==> src/rtl/uart_phy.sv <==
// uart_phy: bit-level 8N1 UART engine (1 start, 8 data LSB-first, 1 stop),
// idle-high line, CLK_DIV clocks per bit. TX and RX run independently.
//
// Ports:
//   clk       - single clock, rising edge
//   reset     - asynchronous, active-high
//   tx_req    - one-cycle transmit request, tx_data sampled in the same cycle
//   tx_data   - byte to transmit
//   rx        - serial input, asynchronous to clk
//   tx        - serial output
//   rx_data   - last good received byte, held until the next good byte
//   tx_ready  - one-cycle pulse in the last cycle of the stop bit
//   rx_ready  - one-cycle pulse, rx_data valid this cycle
//   rx_ferr   - one-cycle pulse, stop bit sampled low
module uart_phy #(
  parameter int unsigned CLK_DIV = 434
) (
  input  logic       clk,
  input  logic       reset,
  input  logic       tx_req,
  input  logic [7:0] tx_data,
  input  logic       rx,
  output logic       tx,
  output logic [7:0] rx_data,
  output logic       tx_ready,
  output logic       rx_ready,
  output logic       rx_ferr
);

  localparam int unsigned CW = $clog2(CLK_DIV);
  localparam logic [CW-1:0] LAST = CW'(CLK_DIV - 1);
  localparam logic [CW-1:0] HALF = CW'((CLK_DIV >> 1) - 1);

  // ---------------------------------------------------------------- TX ----
  typedef enum logic [1:0] {TX_IDLE, TX_START, TX_DATA, TX_STOP} tx_state_t;

  tx_state_t       tx_state, tx_next;
  logic [CW-1:0]   tx_cnt;
  logic [2:0]      tx_bit;
  logic [7:0]      tx_sh;
  logic            tx_last;

  assign tx_last = (tx_cnt == LAST);

  always_ff @(posedge clk or posedge reset) begin
    if (reset) tx_state <= TX_IDLE;
    else       tx_state <= tx_next;
  end

  always_comb begin
    tx_next = tx_state;
    case (tx_state)
      TX_IDLE:  if (tx_req) tx_next = TX_START;
      TX_START: if (tx_last) tx_next = TX_DATA;
      TX_DATA:  if (tx_last && tx_bit == 3'd7) tx_next = TX_STOP;
      TX_STOP:  if (tx_last) tx_next = TX_IDLE;
      default:  tx_next = TX_IDLE;
    endcase
  end

  // tx is decoded from state so that reset forces the line high immediately.
  always_comb begin
    tx       = 1'b1;
    tx_ready = 1'b0;
    case (tx_state)
      TX_START: tx = 1'b0;
      TX_DATA:  tx = tx_sh[0];
      TX_STOP:  tx_ready = tx_last;
      default:  tx = 1'b1;
    endcase
  end

  // Shift register loads only in IDLE, so requests during a frame are ignored.
  always_ff @(posedge clk or posedge reset) begin
    if (reset) begin
      tx_cnt <= '0;
      tx_bit <= '0;
      tx_sh  <= '0;
    end else if (tx_state == TX_IDLE) begin
      tx_cnt <= '0;
      tx_bit <= '0;
      if (tx_req) tx_sh <= tx_data;
    end else begin
      tx_cnt <= tx_last ? '0 : tx_cnt + CW'(1);
      if (tx_state == TX_DATA && tx_last) begin
        tx_sh  <= {1'b0, tx_sh[7:1]};
        tx_bit <= tx_bit + 3'd1;
      end
    end
  end

  // ---------------------------------------------------------------- RX ----
  typedef enum logic [2:0] {RX_IDLE, RX_START, RX_DATA, RX_STOP, RX_WAIT_HIGH} rx_state_t;

  rx_state_t       rx_state, rx_next;
  logic            rx_m, rx_s;
  logic [CW-1:0]   rx_cnt;
  logic [2:0]      rx_bit;
  logic [7:0]      rx_sh;
  logic            rx_last, rx_half;
  logic            rx_sample, rx_good, rx_bad;

  always_ff @(posedge clk or posedge reset) begin
    if (reset) begin
      rx_m <= 1'b1;
      rx_s <= 1'b1;
    end else begin
      rx_m <= rx;
      rx_s <= rx_m;
    end
  end

  assign rx_last = (rx_cnt == LAST);
  assign rx_half = (rx_cnt == HALF);

  always_ff @(posedge clk or posedge reset) begin
    if (reset) rx_state <= RX_IDLE;
    else       rx_state <= rx_next;
  end

  always_comb begin
    rx_next = rx_state;
    case (rx_state)
      RX_IDLE:      if (!rx_s) rx_next = RX_START;
      RX_START:     if (rx_half) rx_next = rx_s ? RX_IDLE : RX_DATA;
      RX_DATA:      if (rx_last && rx_bit == 3'd7) rx_next = RX_STOP;
      RX_STOP:      if (rx_last) rx_next = rx_s ? RX_IDLE : RX_WAIT_HIGH;
      RX_WAIT_HIGH: if (rx_s) rx_next = RX_IDLE;
      default:      rx_next = RX_IDLE;
    endcase
  end

  always_comb begin
    rx_sample = (rx_state == RX_DATA) && rx_last;
    rx_good   = (rx_state == RX_STOP) && rx_last && rx_s;
    rx_bad    = (rx_state == RX_STOP) && rx_last && !rx_s;
  end

  // Counter restarts at the start-bit centre, so every later sample lands
  // CLK_DIV cycles apart at bit centres.
  always_ff @(posedge clk or posedge reset) begin
    if (reset) begin
      rx_cnt   <= '0;
      rx_bit   <= '0;
      rx_sh    <= '0;
      rx_data  <= '0;
      rx_ready <= 1'b0;
      rx_ferr  <= 1'b0;
    end else begin
      rx_ready <= rx_good;
      rx_ferr  <= rx_bad;
      if (rx_good) rx_data <= rx_sh;
      case (rx_state)
        RX_START: rx_cnt <= rx_half ? '0 : rx_cnt + CW'(1);
        RX_DATA,
        RX_STOP:  rx_cnt <= rx_last ? '0 : rx_cnt + CW'(1);
        default:  rx_cnt <= '0;
      endcase
      if (rx_state == RX_IDLE) rx_bit <= '0;
      else if (rx_sample)      rx_bit <= rx_bit + 3'd1;
      if (rx_sample) rx_sh <= {rx_s, rx_sh[7:1]};
    end
  end

endmodule

==> config.mk <==
export PLATFORM = ihp-sg13g2
export DESIGN_NAME = uart_phy
export DESIGN_NICKNAME = d
export VERILOG_FILES = /design/src/rtl/uart_phy.sv
export SDC_FILE = /design/constraint.sdc
export NUM_CORES = 1
export LEC_CHECK = 0
export BUFFER_PORTS_ARGS = -buffer_cell sg13g2_buf_1
export CORE_UTILIZATION = 52
export DETAILED_ROUTE_END_ITERATION = 16
export GPL_TIMING_DRIVEN = 0
export PLACE_DENSITY_LB_ADDON = 0.25
export SYNTH_ARGS = -nofsm -noshare
export SYNTH_HDL_FRONTEND = slang
export SYNTH_SLANG_ARGS = --single-unit
export TNS_END_PERCENT = 10
==> constraint.sdc <==
create_clock -name clk -period 1.2 [get_ports clk]
set_input_delay 0.06 -clock clk [delete_from_list [all_inputs] [get_ports clk]]
set_output_delay 0.06 -clock clk [all_outputs]
set_load 0.01 [all_outputs]
== Word-level counts from Yosys, hierarchy flattened ==
Cells that the tools add are included.

* Bits in registers: 57
* Input bits: 12
* Output and inout bits: 12
* Logic and storage cells: 81

* Add/sub/neg operators: 4
* Equal/unequal tests: 21
* Mux-type cells: 27
* Reduce and logical (&&, ||, !) cells: 16

{| class="wikitable"
|+ Operators with widths
! kind !! count
|-
| 9-bit two-way mux || 4
|-
| 3-bit two-way mux || 10
|-
| 8-bit two-way mux || 3
|-
| 9-bit by 1-bit adder with 9-bit output, second input constant || 2
|-
| 9-bit == test, second input constant || 2
|-
| 2-bit inequality test, second input constant || 9
|-
| 9-bit case mux with 2 select lines || 1
|-
| 3-bit case mux with 5 select lines || 1
|-
| 2-bit two-way mux || 5
|-
| 3-bit == test, second input constant || 3
|-
| 9-bit by 8-bit == test with 1-bit output, second input constant || 1
|-
| 2-bit case mux with 4 select lines || 1
|-
| 1-bit logical AND || 7
|-
| 3-bit by 1-bit adder with 3-bit output, second input constant || 2
|-
| 3-bit by 2-bit == test with 1-bit output, second input constant || 2
|-
| 5-bit AND reduction || 1
|-
| 2-bit == test, second input constant || 2
|-
| 4-bit AND reduction || 1
|-
| 2-bit nonzero test || 2
|-
| 3-bit by 1-bit == test with 1-bit output, second input constant || 1
|-
| 3-bit zero test || 1
|-
| 2-bit by 1-bit == test with 1-bit output, second input constant || 1
|-
| 2-bit zero test || 1
|-
| 1-bit case mux with 2 select lines || 1
|-
| 4 further kinds || 4
|}

== Logic depth before layout (Yosys ltp) ==
Gate-level depths: netlist of the first run.

* Depth after elaboration: 4
* Gate-level depth with buffers: 6
* Depth with buffers taken out: 5

== Least setup slack after synthesis of the first run ==
Ideal clock, no wire load.

* Path kind: reg-to-reg
* From: reg rx_cnt[0]
* To: reg rx_data[0]
* Library setup time: 0.118 ns
* Arrival: 0.937 ns
* Data required time: 1.082 ns
* Setup slack: 0.145 ns
* Stages on the path, launching flop included: 7
* Path buffers: 1
* Clock period less this slack: 1.055 ns
* Path through: dfrbpq_1 nand2_2 nor4_2 nand2_2 or3_1 buf_4 mux2_1

* Cells in the longest elaborated chain, start to end: 3

{| class="wikitable"
|+ Ends and longest elaborated chain
! what !! RTL line !! source
|-
| from (decl) || 97 || <nowiki>logic [CW-1:0] rx_cnt;</nowiki>
|-
| from (signal assigned) || 154 || <nowiki>RX_START: rx_cnt <= rx_half ? '0 : rx_cnt + CW'(1);</nowiki>
|-
| from (signal assigned) || 156 || <nowiki>RX_STOP: rx_cnt <= rx_last ? '0 : rx_cnt + CW'(1);</nowiki>
|-
| 9-bit == test || 113 || <nowiki>assign rx_last = (rx_cnt == LAST);</nowiki>
|-
| 1-bit logical AND (2 in series) || 135 || <nowiki>rx_good = (rx_state == RX_STOP) && rx_last && rx_s;</nowiki>
|-
| to (signal assigned) || 152 || <nowiki>if (rx_good) rx_data <= rx_sh;</nowiki>
|-
| to (decl) || 24 || <nowiki>output logic [7:0] rx_data,</nowiki>
|}

Every way passes these cells.
A chain may end at the register's enable or synchronous reset.

== Worst setup path in the final report of the first run ==
* From: reg tx_cnt[4]
* To: reg tx_sh[0]

* Cells in the longest elaborated chain, start to end: 4

{| class="wikitable"
|+ Ends and longest elaborated chain
! what !! RTL line !! source
|-
| from (decl) || 38 || <nowiki>logic [CW-1:0] tx_cnt;</nowiki>
|-
| from (signal assigned) || 84 || <nowiki>tx_cnt <= tx_last ? '0 : tx_cnt + CW'(1);</nowiki>
|-
| 9-bit == test || 43 || <nowiki>assign tx_last = (tx_cnt == LAST);</nowiki>
|-
| 1-bit logical AND || 85 || <nowiki>if (tx_state == TX_DATA && tx_last) begin</nowiki>
|-
| 2-bit nonzero test (no source line) || n/a ||
|-
| 2-bit AND reduction (no source line) || n/a ||
|-
| to (signal assigned) || 82 || <nowiki>if (tx_req) tx_sh <= tx_data;</nowiki>
|-
| to (signal assigned) || 86 || <nowiki>tx_sh <= {1'b0, tx_sh[7:1]};</nowiki>
|-
| to (decl) || 40 || <nowiki>logic [7:0] tx_sh;</nowiki>
|}

Every way passes these cells.

==> report_table.html, run 1 <==
<table>
<tr><th>Metric</th><th>Value</th></tr>
<tr><th colspan="2">Outcome</th></tr>
<tr><td>Result of the run</td><td>finished with violations</td></tr>
<tr><td>Violated checks</td><td>fanout limit</td></tr>
<tr><th colspan="2">Floorplan</th></tr>
<tr><td>Horizontal extent of the die</td><td>roughly 130 um</td></tr>
<tr><td>Die height</td><td>between 100 and 150 um</td></tr>
<tr><td>Total Die Area</td><td>between 15000 and 20000 um2</td></tr>
<tr><td>Core area</td><td>8620 um2</td></tr>
<tr><td>Placement row count</td><td>24</td></tr>
<tr><td>Well-Tap Cells</td><td>0</td></tr>
<tr><td>Count of pins on the block boundary</td><td>24</td></tr>
<tr><td>Effective utilization at floorplan</td><td>54.9%</td></tr>
<tr><th colspan="2">Synthesis</th></tr>
<tr><td>Avg Synthesized Cell Area</td><td>20.4 um2</td></tr>
<tr><td>Synthesized net count</td><td>244</td></tr>
<tr><td>Synthesized-area fraction occupied by and/or/nand/nor cells</td><td>17.2%</td></tr>
<tr><td>Post-synthesis register bit count</td><td>between 50 and 60</td></tr>
<tr><td>Largest family of logic cells by synthesized area</td><td>simple AND/OR/NAND/NOR gates</td></tr>
<tr><td>Post-synthesis instance area</td><td>4730 um2</td></tr>
<tr><td>Cell count after synthesis</td><td>~230</td></tr>
<tr><td>Xor/xnor share of the synthesized area</td><td>under 10%</td></tr>
<tr><td>Compound-cell area share of the yosys netlist</td><td>around 3.8%</td></tr>
<tr><td>Post-synthesis cell type count</td><td>31</td></tr>
<tr><td>Multiplexer area fraction after synthesis</td><td>a little under an eighth</td></tr>
<tr><td>Total number of yosys warnings</td><td>1</td></tr>
<tr><td>Sequential share of the synthesized area</td><td>around three fifths</td></tr>
<tr><td>Synth Flop Type</td><td>sg13g2_dfrbpq_1</td></tr>
<tr><th colspan="2">Drt</th></tr>
<tr><td>Metal4 wirelength from detailed routing</td><td>152 um</td></tr>
<tr><td>Routed len/inst</td><td>21.4 um</td></tr>
<tr><td>Metal3 routed wirelength</td><td>between 2000 and 3000 um</td></tr>
<tr><td>Average vias per placed instance</td><td>~5.7</td></tr>
<tr><td>Number of DRC violations after detailed routing</td><td>0</td></tr>
<tr><td>Iteration count of the initial detailed-routing pass</td><td>4</td></tr>
<tr><td>Aggregate routed wire length</td><td>6820 um</td></tr>
<tr><td>Via count of the routed design</td><td>1811</td></tr>
<tr><td>Post-route Metal2 wirelength</td><td>between 3000 and 4000 um</td></tr>
<tr><td>Starting DRT DRC Count</td><td>52</td></tr>
<tr><td>Antenna-violating nets left</td><td>0</td></tr>
<tr><th colspan="2">Power</th></tr>
<tr><td>Total power density per cell area</td><td>about 780 nW/um2</td></tr>
<tr><td>Leakage power</td><td>between 0.2 and 0.25 uW</td></tr>
<tr><td>Maximum vdd ir drop</td><td>4.27 mV</td></tr>
<tr><td>Total power draw</td><td>4480 uW</td></tr>
<tr><th colspan="2">STA</th></tr>
<tr><td>Number of max-fanout violations in the final report</td><td>1</td></tr>
<tr><td>Final Hold Vio Count</td><td>0</td></tr>
<tr><td>Final Critical Period</td><td>roughly 1200 ps</td></tr>
<tr><td>Final setup violation count</td><td>0</td></tr>
<tr><td>Post-route clock period utilization</td><td>around 99%</td></tr>
<tr><td>Headroom to the max-slew limit</td><td>around 90%</td></tr>
<tr><td>Fin. max-slew vios</td><td>0</td></tr>
<tr><td>Clock skew</td><td>4.08 ps</td></tr>
<tr><td>Transition time of the tightest slew-check pin</td><td>roughly 310 ps</td></tr>
<tr><td>Setup slack after layout</td><td>~7.0 ps</td></tr>
<tr><td>RSZ-0062 raised after global routing</td><td>true</td></tr>
<tr><td>Max Freq</td><td>between 0.8 and 0.9 GHz</td></tr>
<tr><th colspan="2">Critical path</th></tr>
<tr><td>Beginning of the critical path</td><td>tx_cnt[4]</td></tr>
<tr><td>Buf+Inv Stages, Crit Path</td><td>1</td></tr>
<tr><td>Cell breakdown of the critical path</td><td>nand2_2 &gt; nor4_2 &gt; buf_1 &gt; nand4_1 &gt; a21oi_2 &gt; mux2_1</td></tr>
<tr><td>Setup CP Type</td><td>reg2reg</td></tr>
<tr><td>FF-to-FF Start</td><td>tx_cnt[4]</td></tr>
<tr><td>Largest fanout on the critical path</td><td>8</td></tr>
<tr><td>Biggest cell delay along the critical path</td><td>approximately 250 ps</td></tr>
<tr><td>Startpoint type of the worst setup path</td><td>flop</td></tr>
<tr><td>Setup crit end kind</td><td>flop</td></tr>
<tr><td>Critical path arrival</td><td>roughly 1400 ps</td></tr>
<tr><td>Kind of cell adding the most delay to the critical path</td><td>simple AND/OR/NAND/NOR gates</td></tr>
<tr><td>Slowest stage cell on the critical path</td><td>sg13g2_a21oi_2</td></tr>
<tr><td>Req. time, crit path</td><td>between 1000 and 1500 ps</td></tr>
<tr><th colspan="2">Layout</th></tr>
<tr><td>Number of antenna cells inserted</td><td>0</td></tr>
<tr><td>Syn-to-layout area delta</td><td>21.6%</td></tr>
<tr><td>Non-filler cells, final</td><td>about 320</td></tr>
<tr><td>Layout Nets</td><td>between 300 and 400</td></tr>
<tr><td>Share of layout cells above drive strength 1</td><td>roughly 15%</td></tr>
<tr><th colspan="2">Min path</th></tr>
<tr><td>Origin of the worst min-delay path</td><td>tx_data[5]</td></tr>
<tr><td>Type of the tightest min-delay check</td><td>in2reg</td></tr>
<tr><th colspan="2">Placed design</th></tr>
<tr><td>Placer's final routability congestion estimate</td><td>approximately 0.47</td></tr>
<tr><td>Worst slack at placement</td><td>-178 ps</td></tr>
<tr><td>Placed instance count</td><td>approximately 270</td></tr>
<tr><td>Port Buffer Count</td><td>23</td></tr>
<tr><td>HPWL Detailed</td><td>4710 um</td></tr>
<tr><th colspan="2">GRT</th></tr>
<tr><td>First-pass GRT wire length</td><td>about 12000 um</td></tr>
<tr><td>GRT overflow</td><td>0</td></tr>
<tr><td>Via count of the first global-routing pass</td><td>between 1500 and 2000</td></tr>
<tr><td>Antenna violations before repair</td><td>0</td></tr>
<tr><td>Total routing resource utilization after global routing</td><td>a little over 6%</td></tr>
<tr><td>Maximum number of pins on one net before global-route repair</td><td>17</td></tr>
<tr><th colspan="2">Clock network</th></tr>
<tr><td>Deepest level of the CTS H-tree</td><td>4</td></tr>
<tr><td>Clock latency on the worst-skew pair</td><td>330 ps</td></tr>
<tr><td>Buffer cell driving the clock tree root</td><td>sg13g2_buf_4</td></tr>
<tr><td>Clock slew seen by the registers of the worst setup and hold paths</td><td>~30 ps</td></tr>
<tr><td>Clock Path Buffers</td><td>2</td></tr>
<tr><td>Number of clock sinks</td><td>57</td></tr>
<tr><td>CTS tree</td><td>built</td></tr>
<tr><td>Total clock buffers created by CTS</td><td>17</td></tr>
<tr><th colspan="2">Flow run</th></tr>
<tr><td># Max-Cap Violations</td><td>0</td></tr>
</table>
==> worst min-delay path, delay by kind of cell <==
kind                   cells  cell delay (ps)
buffers and inverters      1               50
muxes                      2              170
==> cell families (layout without fill, tap and decap cells) <==
kind of cell | after synthesis | after routing
compound gates | 17 | 17
xor+xnor | 18 | 18
buf+inv | 17 | 104
flops | 57 | 57
mux | 31 | 31
simple gates | 92 | 92
==> power breakdown <==
part	switching (uW)	total (uW)	internal, uW
registers	54.6	2720	2670
logic	93.8	194	101
clock network	543	1560	1020
==> timing repair <==
item | in CTS | in global routing
gates cloned | 0 | 0
setup endpoints to repair | 25 | 36
setup buffers | 8 | 14
pin swaps | 7 | 6
gates resized for setup | 17 | 13
hold endpoints to repair | 6 | 1
hold buffers | 6 | 1
==> sequential cells by signal, indices dropped and copies added, names as in the netlist <==
register and count:
rx_m 1, rx_s 1, rx_bit 3, rx_ready 1, rx_ferr 1, rx_data 8
rx_sh 8, tx_cnt 9, tx_sh 8, tx_state 2, rx_cnt 9, rx_state 3
tx_bit 3
==> worst paths after layout <==
check                        endpoint  slack [ps]  depth (start not counted)
setup / recovery             tx_sh[0]           7                          6
hold / removal               tx_sh[5]          20                          3
setup reg to reg             tx_sh[0]           7                          6
hold reg to reg                  rx_s         200                          0
max in group asynchronous  rx_data[1]         530                          5
min in group asynchronous   rx_cnt[5]          70                          3
==> area by class of cell <==
cell class	count	area, um2
sequential	57	2810
buffer	5	50.8
inverter	11	65.3
timing repair buffer	64	559
multi-input combinational	158	1840
clock inverter	7	38.1
fill	381	2870
clock buffer	17	392
==> synthesized netlist by cell type, types with 2 or more instances <==
| cell | number | share of area, % |
|---|---|---|
| sg13g2_nand2_2 | 2 | 0.46 |
| sg13g2_and2_1 | 5 | 0.96 |
| sg13g2_nand3_1 | 9 | 1.7 |
| sg13g2_buf_4 | 2 | 0.61 |
| sg13g2_a21o_1 | 3 | 0.81 |
| sg13g2_xor2_1 | 6 | 1.8 |
| sg13g2_nand2b_1 | 6 | 1.2 |
| sg13g2_mux2_1 | 31 | 12 |
| sg13g2_inv_1 | 11 | 1.3 |
| sg13g2_a22oi_1 | 2 | 0.46 |
| sg13g2_nand2_1 | 19 | 2.9 |
| sg13g2_o21ai_1 | 4 | 0.77 |
| sg13g2_nor4_2 | 2 | 0.92 |
| sg13g2_or2_1 | 2 | 0.38 |
| sg13g2_dfrbpq_1 | 57 | 59 |
| sg13g2_xnor2_1 | 12 | 3.7 |
| sg13g2_nor2_1 | 32 | 4.9 |
| sg13g2_or3_1 | 3 | 0.81 |
| sg13g2_nand4_1 | 5 | 1.2 |
| sg13g2_buf_1 | 3 | 0.46 |
| sg13g2_a21oi_1 | 6 | 1.2 |
==> placed cells by master (no fill, tap or decap) <==
| cell type | n |
|---|---|
| sg13g2_nor3_2 | 1 |
| sg13g2_nor3_1 | 1 |
| sg13g2_or4_1 | 1 |
| sg13g2_and3_2 | 1 |
| sg13g2_buf_1 | 54 |
| sg13g2_nor2b_1 | 1 |
| sg13g2_nor2_2 | 1 |
| sg13g2_dfrbpq_1 | 48 |
| sg13g2_xnor2_1 | 12 |
| sg13g2_inv_1 | 15 |
| sg13g2_buf_4 | 4 |
| sg13g2_or2_1 | 2 |
| sg13g2_nand4_1 | 5 |
| sg13g2_a21oi_2 | 2 |
| sg13g2_inv_2 | 3 |
| sg13g2_nor4_1 | 1 |
| sg13g2_buf_8 | 17 |
| sg13g2_nand2_2 | 4 |
| sg13g2_buf_2 | 4 |
| sg13g2_a21o_1 | 3 |
| sg13g2_nand2b_1 | 5 |
| sg13g2_dfrbpq_2 | 9 |
| sg13g2_or3_1 | 3 |
| sg13g2_and4_1 | 1 |
| sg13g2_nand2b_2 | 1 |
| sg13g2_a21oi_1 | 5 |
| sg13g2_nor2_1 | 31 |
| sg13g2_a221oi_1 | 1 |
| sg13g2_nand2_1 | 17 |
| sg13g2_dlygate4sd3_1 | 7 |
| sg13g2_xor2_1 | 6 |
| sg13g2_nor4_2 | 2 |
| sg13g2_nand3_1 | 9 |
| sg13g2_and2_1 | 5 |
| sg13g2_o21ai_1 | 4 |
| sg13g2_a22oi_1 | 2 |
| sg13g2_mux2_1 | 31 |
==> through the flow <==
step | hold WS [ps] | cell area [um2] | utilization, % | setup TNS (ps)
3_5_place_dp | 175 | 5000 | 58.0 | -1160
4_1_cts | 6.29 | 5630 | 65.3 | -150
5_1_grt | 16.5 | 5750 | 66.7 | -616
6_report | 19.5 | 5750 | 66.7 | 0
2_1_floorplan | 111 | 4730 | - | 0
3_3_place_gp | 173 | 4900 | 56.8 | -109
==> per-layer routing <==
metal,vias to the layer above,GRT usage (%),part of all wire [%]
Metal1,1002,-,-
Metal2,780,15.3,54
Metal3,29,9.68,43
Metal4,0,0.192,2.2
Metal5,-,0,0
(Power assumes the default switching activity.)
==> run 2: changes to the inputs <==
Settings changed: CORE_UTILIZATION 52 to 50, SETUP_SLACK_MARGIN from default to 0.5.
==> run 2 against run 1 <==
Against the previous run: the flow finishes with violations (fanout limit, setup timing); clock power is 6% higher; critical path depth is 2 higher; count of clock-buffer cells in the layout is 8 higher; design area is 9.6% higher; register-to-register slack worse by 140 ps; worst hold slack worse by 11 ps; critical endpoint is now tx_ready.
==> report_table.html, run 2 (synthesized netlist as in run 1, its figures left out) <==
<table>
<tr><th>Metric</th><th>Value</th></tr>
<tr><th colspan="2">Critical path</th></tr>
<tr><td>Setup CP Type</td><td>reg2out</td></tr>
<tr><td>FF-to-FF Start</td><td>tx_cnt[6]</td></tr>
<tr><td>Req. time, crit path</td><td>1140 ps</td></tr>
<tr><td>Reg-to-reg slack, setup</td><td>-130 ps</td></tr>
<tr><td>Critical path arrival</td><td>1280 ps</td></tr>
<tr><td>Number of cells on the worst reg-to-reg path</td><td>9</td></tr>
<tr><td>Setup crit end kind</td><td>output pin</td></tr>
<tr><td>Capturing instance or port of the critical path</td><td>tx_ready</td></tr>
<tr><td>Worst r2r dst</td><td>tx_state[0]</td></tr>
<tr><td>Beginning of the critical path</td><td>tx_cnt[6]</td></tr>
<tr><td>Startpoint type of the worst setup path</td><td>flop</td></tr>
<tr><td>Largest fanout on the critical path</td><td>2</td></tr>
<tr><th colspan="2">GRT</th></tr>
<tr><td>Via count of the first global-routing pass</td><td>slightly above 2000</td></tr>
<tr><td>First-pass GRT wire length</td><td>approximately 13000 um</td></tr>
<tr><td>GRT overflow</td><td>0</td></tr>
<tr><td>Antenna violations before repair</td><td>0</td></tr>
<tr><td>Maximum number of pins on one net before global-route repair</td><td>17</td></tr>
<tr><td>Total routing resource utilization after global routing</td><td>between 6 and 7%</td></tr>
<tr><th colspan="2">STA</th></tr>
<tr><td>Transition time of the tightest slew-check pin</td><td>280 ps</td></tr>
<tr><td>RSZ-0062 raised after global routing</td><td>true</td></tr>
<tr><td>Final setup violation count</td><td>10</td></tr>
<tr><td>Final Hold Vio Count</td><td>0</td></tr>
<tr><td>Sum of negative setup slack</td><td>-457 ps</td></tr>
<tr><td>Fin. max-slew vios</td><td>0</td></tr>
<tr><td>Clock skew</td><td>around 4.6 ps</td></tr>
<tr><td>Setup slack after layout</td><td>-139 ps</td></tr>
<tr><td>Final Critical Period</td><td>1340 ps</td></tr>
<tr><td>Max Freq</td><td>0.747 GHz</td></tr>
<tr><td>Post-route clock period utilization</td><td>112%</td></tr>
<tr><td>Headroom to the max-slew limit</td><td>between 80 and 90%</td></tr>
<tr><td>Number of max-fanout violations in the final report</td><td>1</td></tr>
<tr><th colspan="2">Layout</th></tr>
<tr><td>Layout Nets</td><td>between 300 and 400</td></tr>
<tr><td>Most common library cell in the layout ignoring fill and taps</td><td>sg13g2_buf_1</td></tr>
<tr><td>Most frequent cells in the layout</td><td>sg13g2_buf_1 (44), sg13g2_dfrbpq_1 (42), sg13g2_mux2_1 (31), sg13g2_buf_8 (31), sg13g2_nor2_1 (19)</td></tr>
<tr><td>Core utilization of the finished layout</td><td>68.8%</td></tr>
<tr><td>Number of antenna cells inserted</td><td>0</td></tr>
<tr><td>Syn-to-layout area delta</td><td>33.3%</td></tr>
<tr><td>Fillers</td><td>roughly 400</td></tr>
<tr><td>Register area</td><td>2820 um2</td></tr>
<tr><td>Top flop regs</td><td>rx_cnt x9, tx_cnt x9</td></tr>
<tr><td>Multi-input combinational cell area</td><td>between 1500 and 2000 um2</td></tr>
<tr><td>Share of layout cells above drive strength 1</td><td>between 30% and 40%</td></tr>
<tr><th colspan="2">Power</th></tr>
<tr><td>Total power draw</td><td>roughly 4700 uW</td></tr>
<tr><td>Combinational cell fraction of total power</td><td>under 10%</td></tr>
<tr><td>Switching power</td><td>approximately 750 uW</td></tr>
<tr><td>Relative contribution of sequential cells to total power</td><td>between 50% and 60%</td></tr>
<tr><td>Leakage power</td><td>roughly 0.23 uW</td></tr>
<tr><td>Maximum vdd ir drop</td><td>about 7.8 mV</td></tr>
<tr><td>Total power density per cell area</td><td>~740 nW/um2</td></tr>
<tr><td>Clk network pwr share</td><td>between 30% and 40%</td></tr>
<tr><td>Fraction of power spent switching nets</td><td>between 15 and 20%</td></tr>
<tr><td>Cell-internal power</td><td>just under 4000 uW</td></tr>
<tr><th colspan="2">Placed design</th></tr>
<tr><td>Placer's final routability congestion estimate</td><td>about 0.5</td></tr>
<tr><td>Port Buffer Count</td><td>23</td></tr>
<tr><td>HPWL Detailed</td><td>roughly 4700 um</td></tr>
<tr><th colspan="2">Flow run</th></tr>
<tr><td># Max-Cap Violations</td><td>0</td></tr>
<tr><th colspan="2">Floorplan</th></tr>
<tr><td>Core area</td><td>approximately 9000 um2</td></tr>
<tr><td>Die height</td><td>132 um</td></tr>
<tr><td>Placement row count</td><td>25</td></tr>
<tr><td>Horizontal extent of the die</td><td>between 100 and 150 um</td></tr>
<tr><td>Well-Tap Cells</td><td>0</td></tr>
<tr><td>Count of pins on the block boundary</td><td>24</td></tr>
<tr><td>Effective utilization at floorplan</td><td>between 50% and 60%</td></tr>
<tr><td>Total Die Area</td><td>about 17000 um2</td></tr>
<tr><th colspan="2">Drt</th></tr>
<tr><td>Number of DRC violations after detailed routing</td><td>0</td></tr>
<tr><td>Iteration count of the initial detailed-routing pass</td><td>4</td></tr>
<tr><td>Average vias per placed instance</td><td>5.73</td></tr>
<tr><td>Aggregate routed wire length</td><td>7790 um</td></tr>
<tr><td>Starting DRT DRC Count</td><td>108</td></tr>
<tr><td>Antenna-violating nets left</td><td>0</td></tr>
<tr><td>Via count of the routed design</td><td>1901</td></tr>
<tr><td>Routed len/inst</td><td>between 20 and 25 um</td></tr>
<tr><th colspan="2">Clock network</th></tr>
<tr><td>Clock latency on the worst-skew pair</td><td>between 300 and 400 ps</td></tr>
<tr><td>Clock slew seen by the registers of the worst setup and hold paths</td><td>~30 ps</td></tr>
<tr><td>Deepest level of the CTS H-tree</td><td>4</td></tr>
<tr><td>Total clock buffers created by CTS</td><td>17</td></tr>
<tr><td>Buffer cell driving the clock tree root</td><td>sg13g2_buf_4</td></tr>
<tr><td>CTS tree</td><td>built</td></tr>
<tr><td>Clock Path Buffers</td><td>2</td></tr>
<tr><td>Number of clock sinks</td><td>57</td></tr>
<tr><th colspan="2">Min path</th></tr>
<tr><td>Type of the tightest min-delay check</td><td>in2reg</td></tr>
<tr><th colspan="2">Outcome</th></tr>
<tr><td>Violated checks</td><td>fanout limit, setup timing</td></tr>
<tr><td>Result of the run</td><td>finished with violations</td></tr>
</table>
-- run 2: changes by cell type in the layout (fill, tap and decap cells not counted), sizes merged --
cell         change
dlygate4sd3      -2
buf             +15
-- run 2: area by class of cell --
| type | instances | area share, % |
|---|---|---|
| clock inverter | 7 | 0.604 |
| inverter | 11 | 1.09 |
| clock buffer | 25 | 7.13 |
| multi-input combinational | 158 | 30.4 |
| timing repair buffer | 68 | 14.2 |
| sequential | 57 | 44.7 |
| buffer | 6 | 1.87 |
-- run 2: critical path: stages (launching register included) --
cell and delay (ps):
sg13g2_dfrbpq_2 180, sg13g2_nand2b_1 110, sg13g2_nor4_2 140, sg13g2_and3_1 170, sg13g2_buf_2 100, sg13g2_buf_8 70
sg13g2_nand2_2 50, sg13g2_nor2_2 40, sg13g2_buf_2 80
-- run 2: worst min path at each step --
stage                     slack [ps]        to  depth (start not counted)       start
final                              9  tx_sh[5]                          3  tx_data[5]
after global routing           0.002  tx_sh[5]                          3  tx_data[5]
after CTS                          2  tx_sh[2]                          3  tx_data[2]
after detailed placement         180      rx_m                          2          rx
after global placement           170      rx_m                          2          rx
after floorplan                  110      rx_m                          1          rx
-- run 2: layer usage --
| layer | up-vias | routed length [um] | part of all wire (%) | global-route usage [%] |
|---|---|---|---|---|
| Metal1 | 1019 | - | - | - |
| Metal4 | 0 | 128 | 1.6 | 0.0538 |
| Metal2 | 854 | 4340 | 56 | 17.4 |
| Metal3 | 28 | 3320 | 43 | 9.86 |
| Metal5 | - | 0 | 0 | 0 |
-- run 2: repair_timing --
item,CTS,global route
hold endpoints to repair,5,0
setup buffers,20,5
pin swaps,42,41
hold buffers,5,0
gates resized for setup,61,35
endpoints found under the setup margin,57,66
-- run 2: through the flow --
step	setup slack [ps]	instance area (um2)	instances	hold slack, ps
CTS	-90.6	6090	327	2.43
detailed placement	-141	5020	270	178
global route	-253	6310	332	0.00247
finish	-139	6310	332	8.88
global placement	41.3	4910	255	172
floorplan	164	4740	232	111
-- run 2: power by group through the flow --
stage | sequential (uW) | clock (uW) | combinational [uW]
after floorplan | 2740 | 0 | 113
after global placement | 2750 | 0 | 138
after detailed placement | 2750 | 0 | 152
after CTS | 2730 | 1700 | 236
after global routing | 2740 | 1800 | 283
final | 2730 | 1660 | 254
==> run 3: changes to the inputs <==
Settings changed: PLACE_DENSITY from default to 0.74, PLACE_DENSITY_LB_ADDON 0.25 to default.
==> run 3 against run 2 <==
Against the previous run: non-clock buffer count fell by 5; critical path depth up 2; worst hold slack gained 1.1 ps; the flow still finishes with violations (fanout limit, setup timing); maximum frequency increased by 1.4%; critical path type is now reg2reg.
==> report_table.html, run 3 (synthesized netlist as in run 1, its figures left out) <==
<table>
<tr><th>Metric</th><th>Value</th></tr>
<tr><th colspan="2">Critical path</th></tr>
<tr><td>Req. time, crit path</td><td>1410 ps</td></tr>
<tr><td>Worst r2r dst</td><td>tx_sh[6]</td></tr>
<tr><td>Number of cells on the worst reg-to-reg path</td><td>10</td></tr>
<tr><td>Critical path arrival</td><td>about 1500 ps</td></tr>
<tr><td>Largest fanout on the critical path</td><td>8</td></tr>
<tr><td>FF-to-FF Start</td><td>tx_cnt[4]</td></tr>
<tr><td>Setup CP Type</td><td>reg2reg</td></tr>
<tr><td>Startpoint type of the worst setup path</td><td>flop</td></tr>
<tr><td>Setup crit end kind</td><td>flop</td></tr>
<tr><td>Reg-to-reg slack, setup</td><td>-120 ps</td></tr>
<tr><th colspan="2">Layout</th></tr>
<tr><td>Syn-to-layout area delta</td><td>28.1%</td></tr>
<tr><td>Core utilization of the finished layout</td><td>around 66%</td></tr>
<tr><td>Most frequent cells in the layout</td><td>sg13g2_buf_1 (48), sg13g2_dfrbpq_1 (43), sg13g2_mux2_1 (31)</td></tr>
<tr><td>Share of layout cells above drive strength 1</td><td>25.7%</td></tr>
<tr><td>Design Area, Final</td><td>around 6100 um2</td></tr>
<tr><td>Most common library cell in the layout ignoring fill and taps</td><td>sg13g2_buf_1</td></tr>
<tr><td>Non-filler cells, final</td><td>~330</td></tr>
<tr><td>Top flop regs</td><td>rx_cnt x9, tx_cnt x9</td></tr>
<tr><td>Fillers</td><td>roughly 430</td></tr>
<tr><td>Layout Nets</td><td>326</td></tr>
<tr><td>Number of antenna cells inserted</td><td>0</td></tr>
<tr><th colspan="2">Floorplan</th></tr>
<tr><td>Well-Tap Cells</td><td>0</td></tr>
<tr><td>Core area</td><td>approximately 9000 um2</td></tr>
<tr><td>Die height</td><td>~130 um</td></tr>
<tr><td>Horizontal extent of the die</td><td>between 100 and 150 um</td></tr>
<tr><td>Placement row count</td><td>25</td></tr>
<tr><td>Total Die Area</td><td>around 17000 um2</td></tr>
<tr><td>Effective utilization at floorplan</td><td>between 50% and 60%</td></tr>
<tr><td>Count of pins on the block boundary</td><td>24</td></tr>
<tr><th colspan="2">Drt</th></tr>
<tr><td>Routed len/inst</td><td>between 20 and 25 um</td></tr>
<tr><td>Aggregate routed wire length</td><td>roughly 7100 um</td></tr>
<tr><td>Number of DRC violations after detailed routing</td><td>0</td></tr>
<tr><td>Average vias per placed instance</td><td>5.61</td></tr>
<tr><td>Via count of the routed design</td><td>roughly 1800</td></tr>
<tr><td>Starting DRT DRC Count</td><td>roughly 140</td></tr>
<tr><td>Iteration count of the initial detailed-routing pass</td><td>4</td></tr>
<tr><td>Antenna-violating nets left</td><td>0</td></tr>
<tr><th colspan="2">Placed design</th></tr>
<tr><td>Cell area after placement</td><td>~5000 um2</td></tr>
<tr><td>Port Buffer Count</td><td>23</td></tr>
<tr><td>Placer's final routability congestion estimate</td><td>approximately 0.5</td></tr>
<tr><td>HPWL Detailed</td><td>roughly 4700 um</td></tr>
<tr><td>Placed instance count</td><td>270</td></tr>
<tr><th colspan="2">STA</th></tr>
<tr><td>Clock skew</td><td>around 4.7 ps</td></tr>
<tr><td>Final Hold Vio Count</td><td>0</td></tr>
<tr><td>Number of max-fanout violations in the final report</td><td>1</td></tr>
<tr><td>Worst hold slack after final layout</td><td>9.99 ps</td></tr>
<tr><td>Post-route clock period utilization</td><td>110%</td></tr>
<tr><td>Final setup violation count</td><td>9</td></tr>
<tr><td>RSZ-0062 raised after global routing</td><td>true</td></tr>
<tr><td>Setup slack after layout</td><td>-121 ps</td></tr>
<tr><td>Max Freq</td><td>about 0.76 GHz</td></tr>
<tr><td>Headroom to the max-slew limit</td><td>roughly nine tenths</td></tr>
<tr><td>Transition time of the tightest slew-check pin</td><td>281 ps</td></tr>
<tr><td>Final Critical Period</td><td>1320 ps</td></tr>
<tr><td>Sum of negative setup slack</td><td>-989 ps</td></tr>
<tr><td>Fin. max-slew vios</td><td>0</td></tr>
<tr><th colspan="2">GRT</th></tr>
<tr><td>Antenna violations before repair</td><td>0</td></tr>
<tr><td>Via count of the first global-routing pass</td><td>around 1900</td></tr>
<tr><td>First-pass GRT wire length</td><td>around 12000 um</td></tr>
<tr><td>Total routing resource utilization after global routing</td><td>under 10%</td></tr>
<tr><td>Maximum number of pins on one net before global-route repair</td><td>17</td></tr>
<tr><td>GRT overflow</td><td>0</td></tr>
<tr><th colspan="2">Min path</th></tr>
<tr><td>WHS Path Cells</td><td>3</td></tr>
<tr><td>Origin of the worst min-delay path</td><td>tx_data[0]</td></tr>
<tr><td>End point of the most critical hold path</td><td>tx_sh[0]</td></tr>
<tr><td>Type of the tightest min-delay check</td><td>in2reg</td></tr>
<tr><th colspan="2">Power</th></tr>
<tr><td>Cell-internal power</td><td>slightly below 4000 uW</td></tr>
<tr><td>Leakage power</td><td>around 0.24 uW</td></tr>
<tr><td>Switching power</td><td>about 740 uW</td></tr>
<tr><td>Total power density per cell area</td><td>around 770 nW/um2</td></tr>
<tr><td>Combinational cell fraction of total power</td><td>between 5 and 6%</td></tr>
<tr><td>Relative contribution of sequential cells to total power</td><td>between 50% and 60%</td></tr>
<tr><td>Maximum vdd ir drop</td><td>about 8.3 mV</td></tr>
<tr><td>Clk network pwr share</td><td>about 36%</td></tr>
<tr><td>Fraction of power spent switching nets</td><td>between 15 and 20%</td></tr>
<tr><th colspan="2">Clock network</th></tr>
<tr><td>CTS tree</td><td>built</td></tr>
<tr><td>Deepest level of the CTS H-tree</td><td>4</td></tr>
<tr><td>Buffer cell driving the clock tree root</td><td>sg13g2_buf_4</td></tr>
<tr><td>Clock slew seen by the registers of the worst setup and hold paths</td><td>roughly 30 ps</td></tr>
<tr><td>Number of clock sinks</td><td>57</td></tr>
<tr><td>Clock latency on the worst-skew pair</td><td>330 ps</td></tr>
<tr><td>Clock Path Buffers</td><td>2</td></tr>
<tr><td>Total clock buffers created by CTS</td><td>17</td></tr>
<tr><th colspan="2">Flow run</th></tr>
<tr><td># Max-Cap Violations</td><td>0</td></tr>
<tr><th colspan="2">Outcome</th></tr>
<tr><td>Violated checks</td><td>fanout limit, setup timing</td></tr>
<tr><td>Result of the run</td><td>finished with violations</td></tr>
</table>
-- run 3: power groups by stage --
stage	Combinational [uW]	Clock [uW]	Sequential [uW]
6_report	252	1670	2730
5_1_grt	279	1800	2740
4_1_cts	232	1700	2720
3_5_place_dp	148	0	2750
3_3_place_gp	139	0	2750
2_1_floorplan	113	0	2740
-- run 3: worst max path at each step --
stage | cells after the start | endpoint | start
floorplan | 6 | rx_bit[0] | rx_cnt[3]
CTS | 8 | tx_ready | tx_cnt[6]
detailed placement | 6 | rx_sh[5] | rx_cnt[5]
global route | 10 | tx_sh[6] | tx_cnt[4]
finish | 10 | tx_sh[6] | tx_cnt[4]
global placement | 6 | rx_bit[0] | rx_cnt[5]
-- run 3: final cells by class --
type / instances / area [um2] / share of cell area (%)
Inverter: 11 / 67.1 / 1.11
Timing Repair Buffer: 63 / 704 / 11.6
Clock inverter: 7 / 38.1 / 0.629
Buffer: 6 / 72.6 / 1.20
Multi-Input combinational cell: 158 / 1910 / 31.5
Sequential cell: 57 / 2820 / 46.5
Clock buffer: 25 / 450 / 7.43
-- run 3: routing by layer --
| layer | global-route usage (%) | routed length (um) | up-vias |
|---|---|---|---|
| Metal1 | - | - | 1005 |
| Metal2 | 15.4 | 3870 | 814 |
| Metal3 | 9.52 | 3160 | 14 |
| Metal4 | 0.108 | 74 | 0 |
| Metal5 | 0 | 0 | - |
-- run 3: metrics by stage --
stage	total power, uW	setup slack [ps]
final	4650	-121
after global placement	2890	42.9
after CTS	4650	-108
after floorplan	2850	164
after detailed placement	2900	-148
after global routing	4820	-233
-- run 3: what timing repair did --
action / CTS / global route
hold endpoints to repair: 6 / 1
hold buffers: 6 / 1
resized for setup: 46 / 22
setup endpoints to repair: 57 / 65
pin swaps: 41 / 32
setup buffers: 15 / 3
-- run 3: critical path, stage by stage, from the launching register on --
cell and delay [ps]:
sg13g2_dfrbpq_1 190, sg13g2_nand2_2 70, sg13g2_nor4_2 150, sg13g2_buf_1 100, sg13g2_buf_2 70, sg13g2_buf_2 60, sg13g2_buf_2 70, sg13g2_nand4_1 120
sg13g2_a21oi_2 100, sg13g2_buf_8 100, sg13g2_mux2_1 160
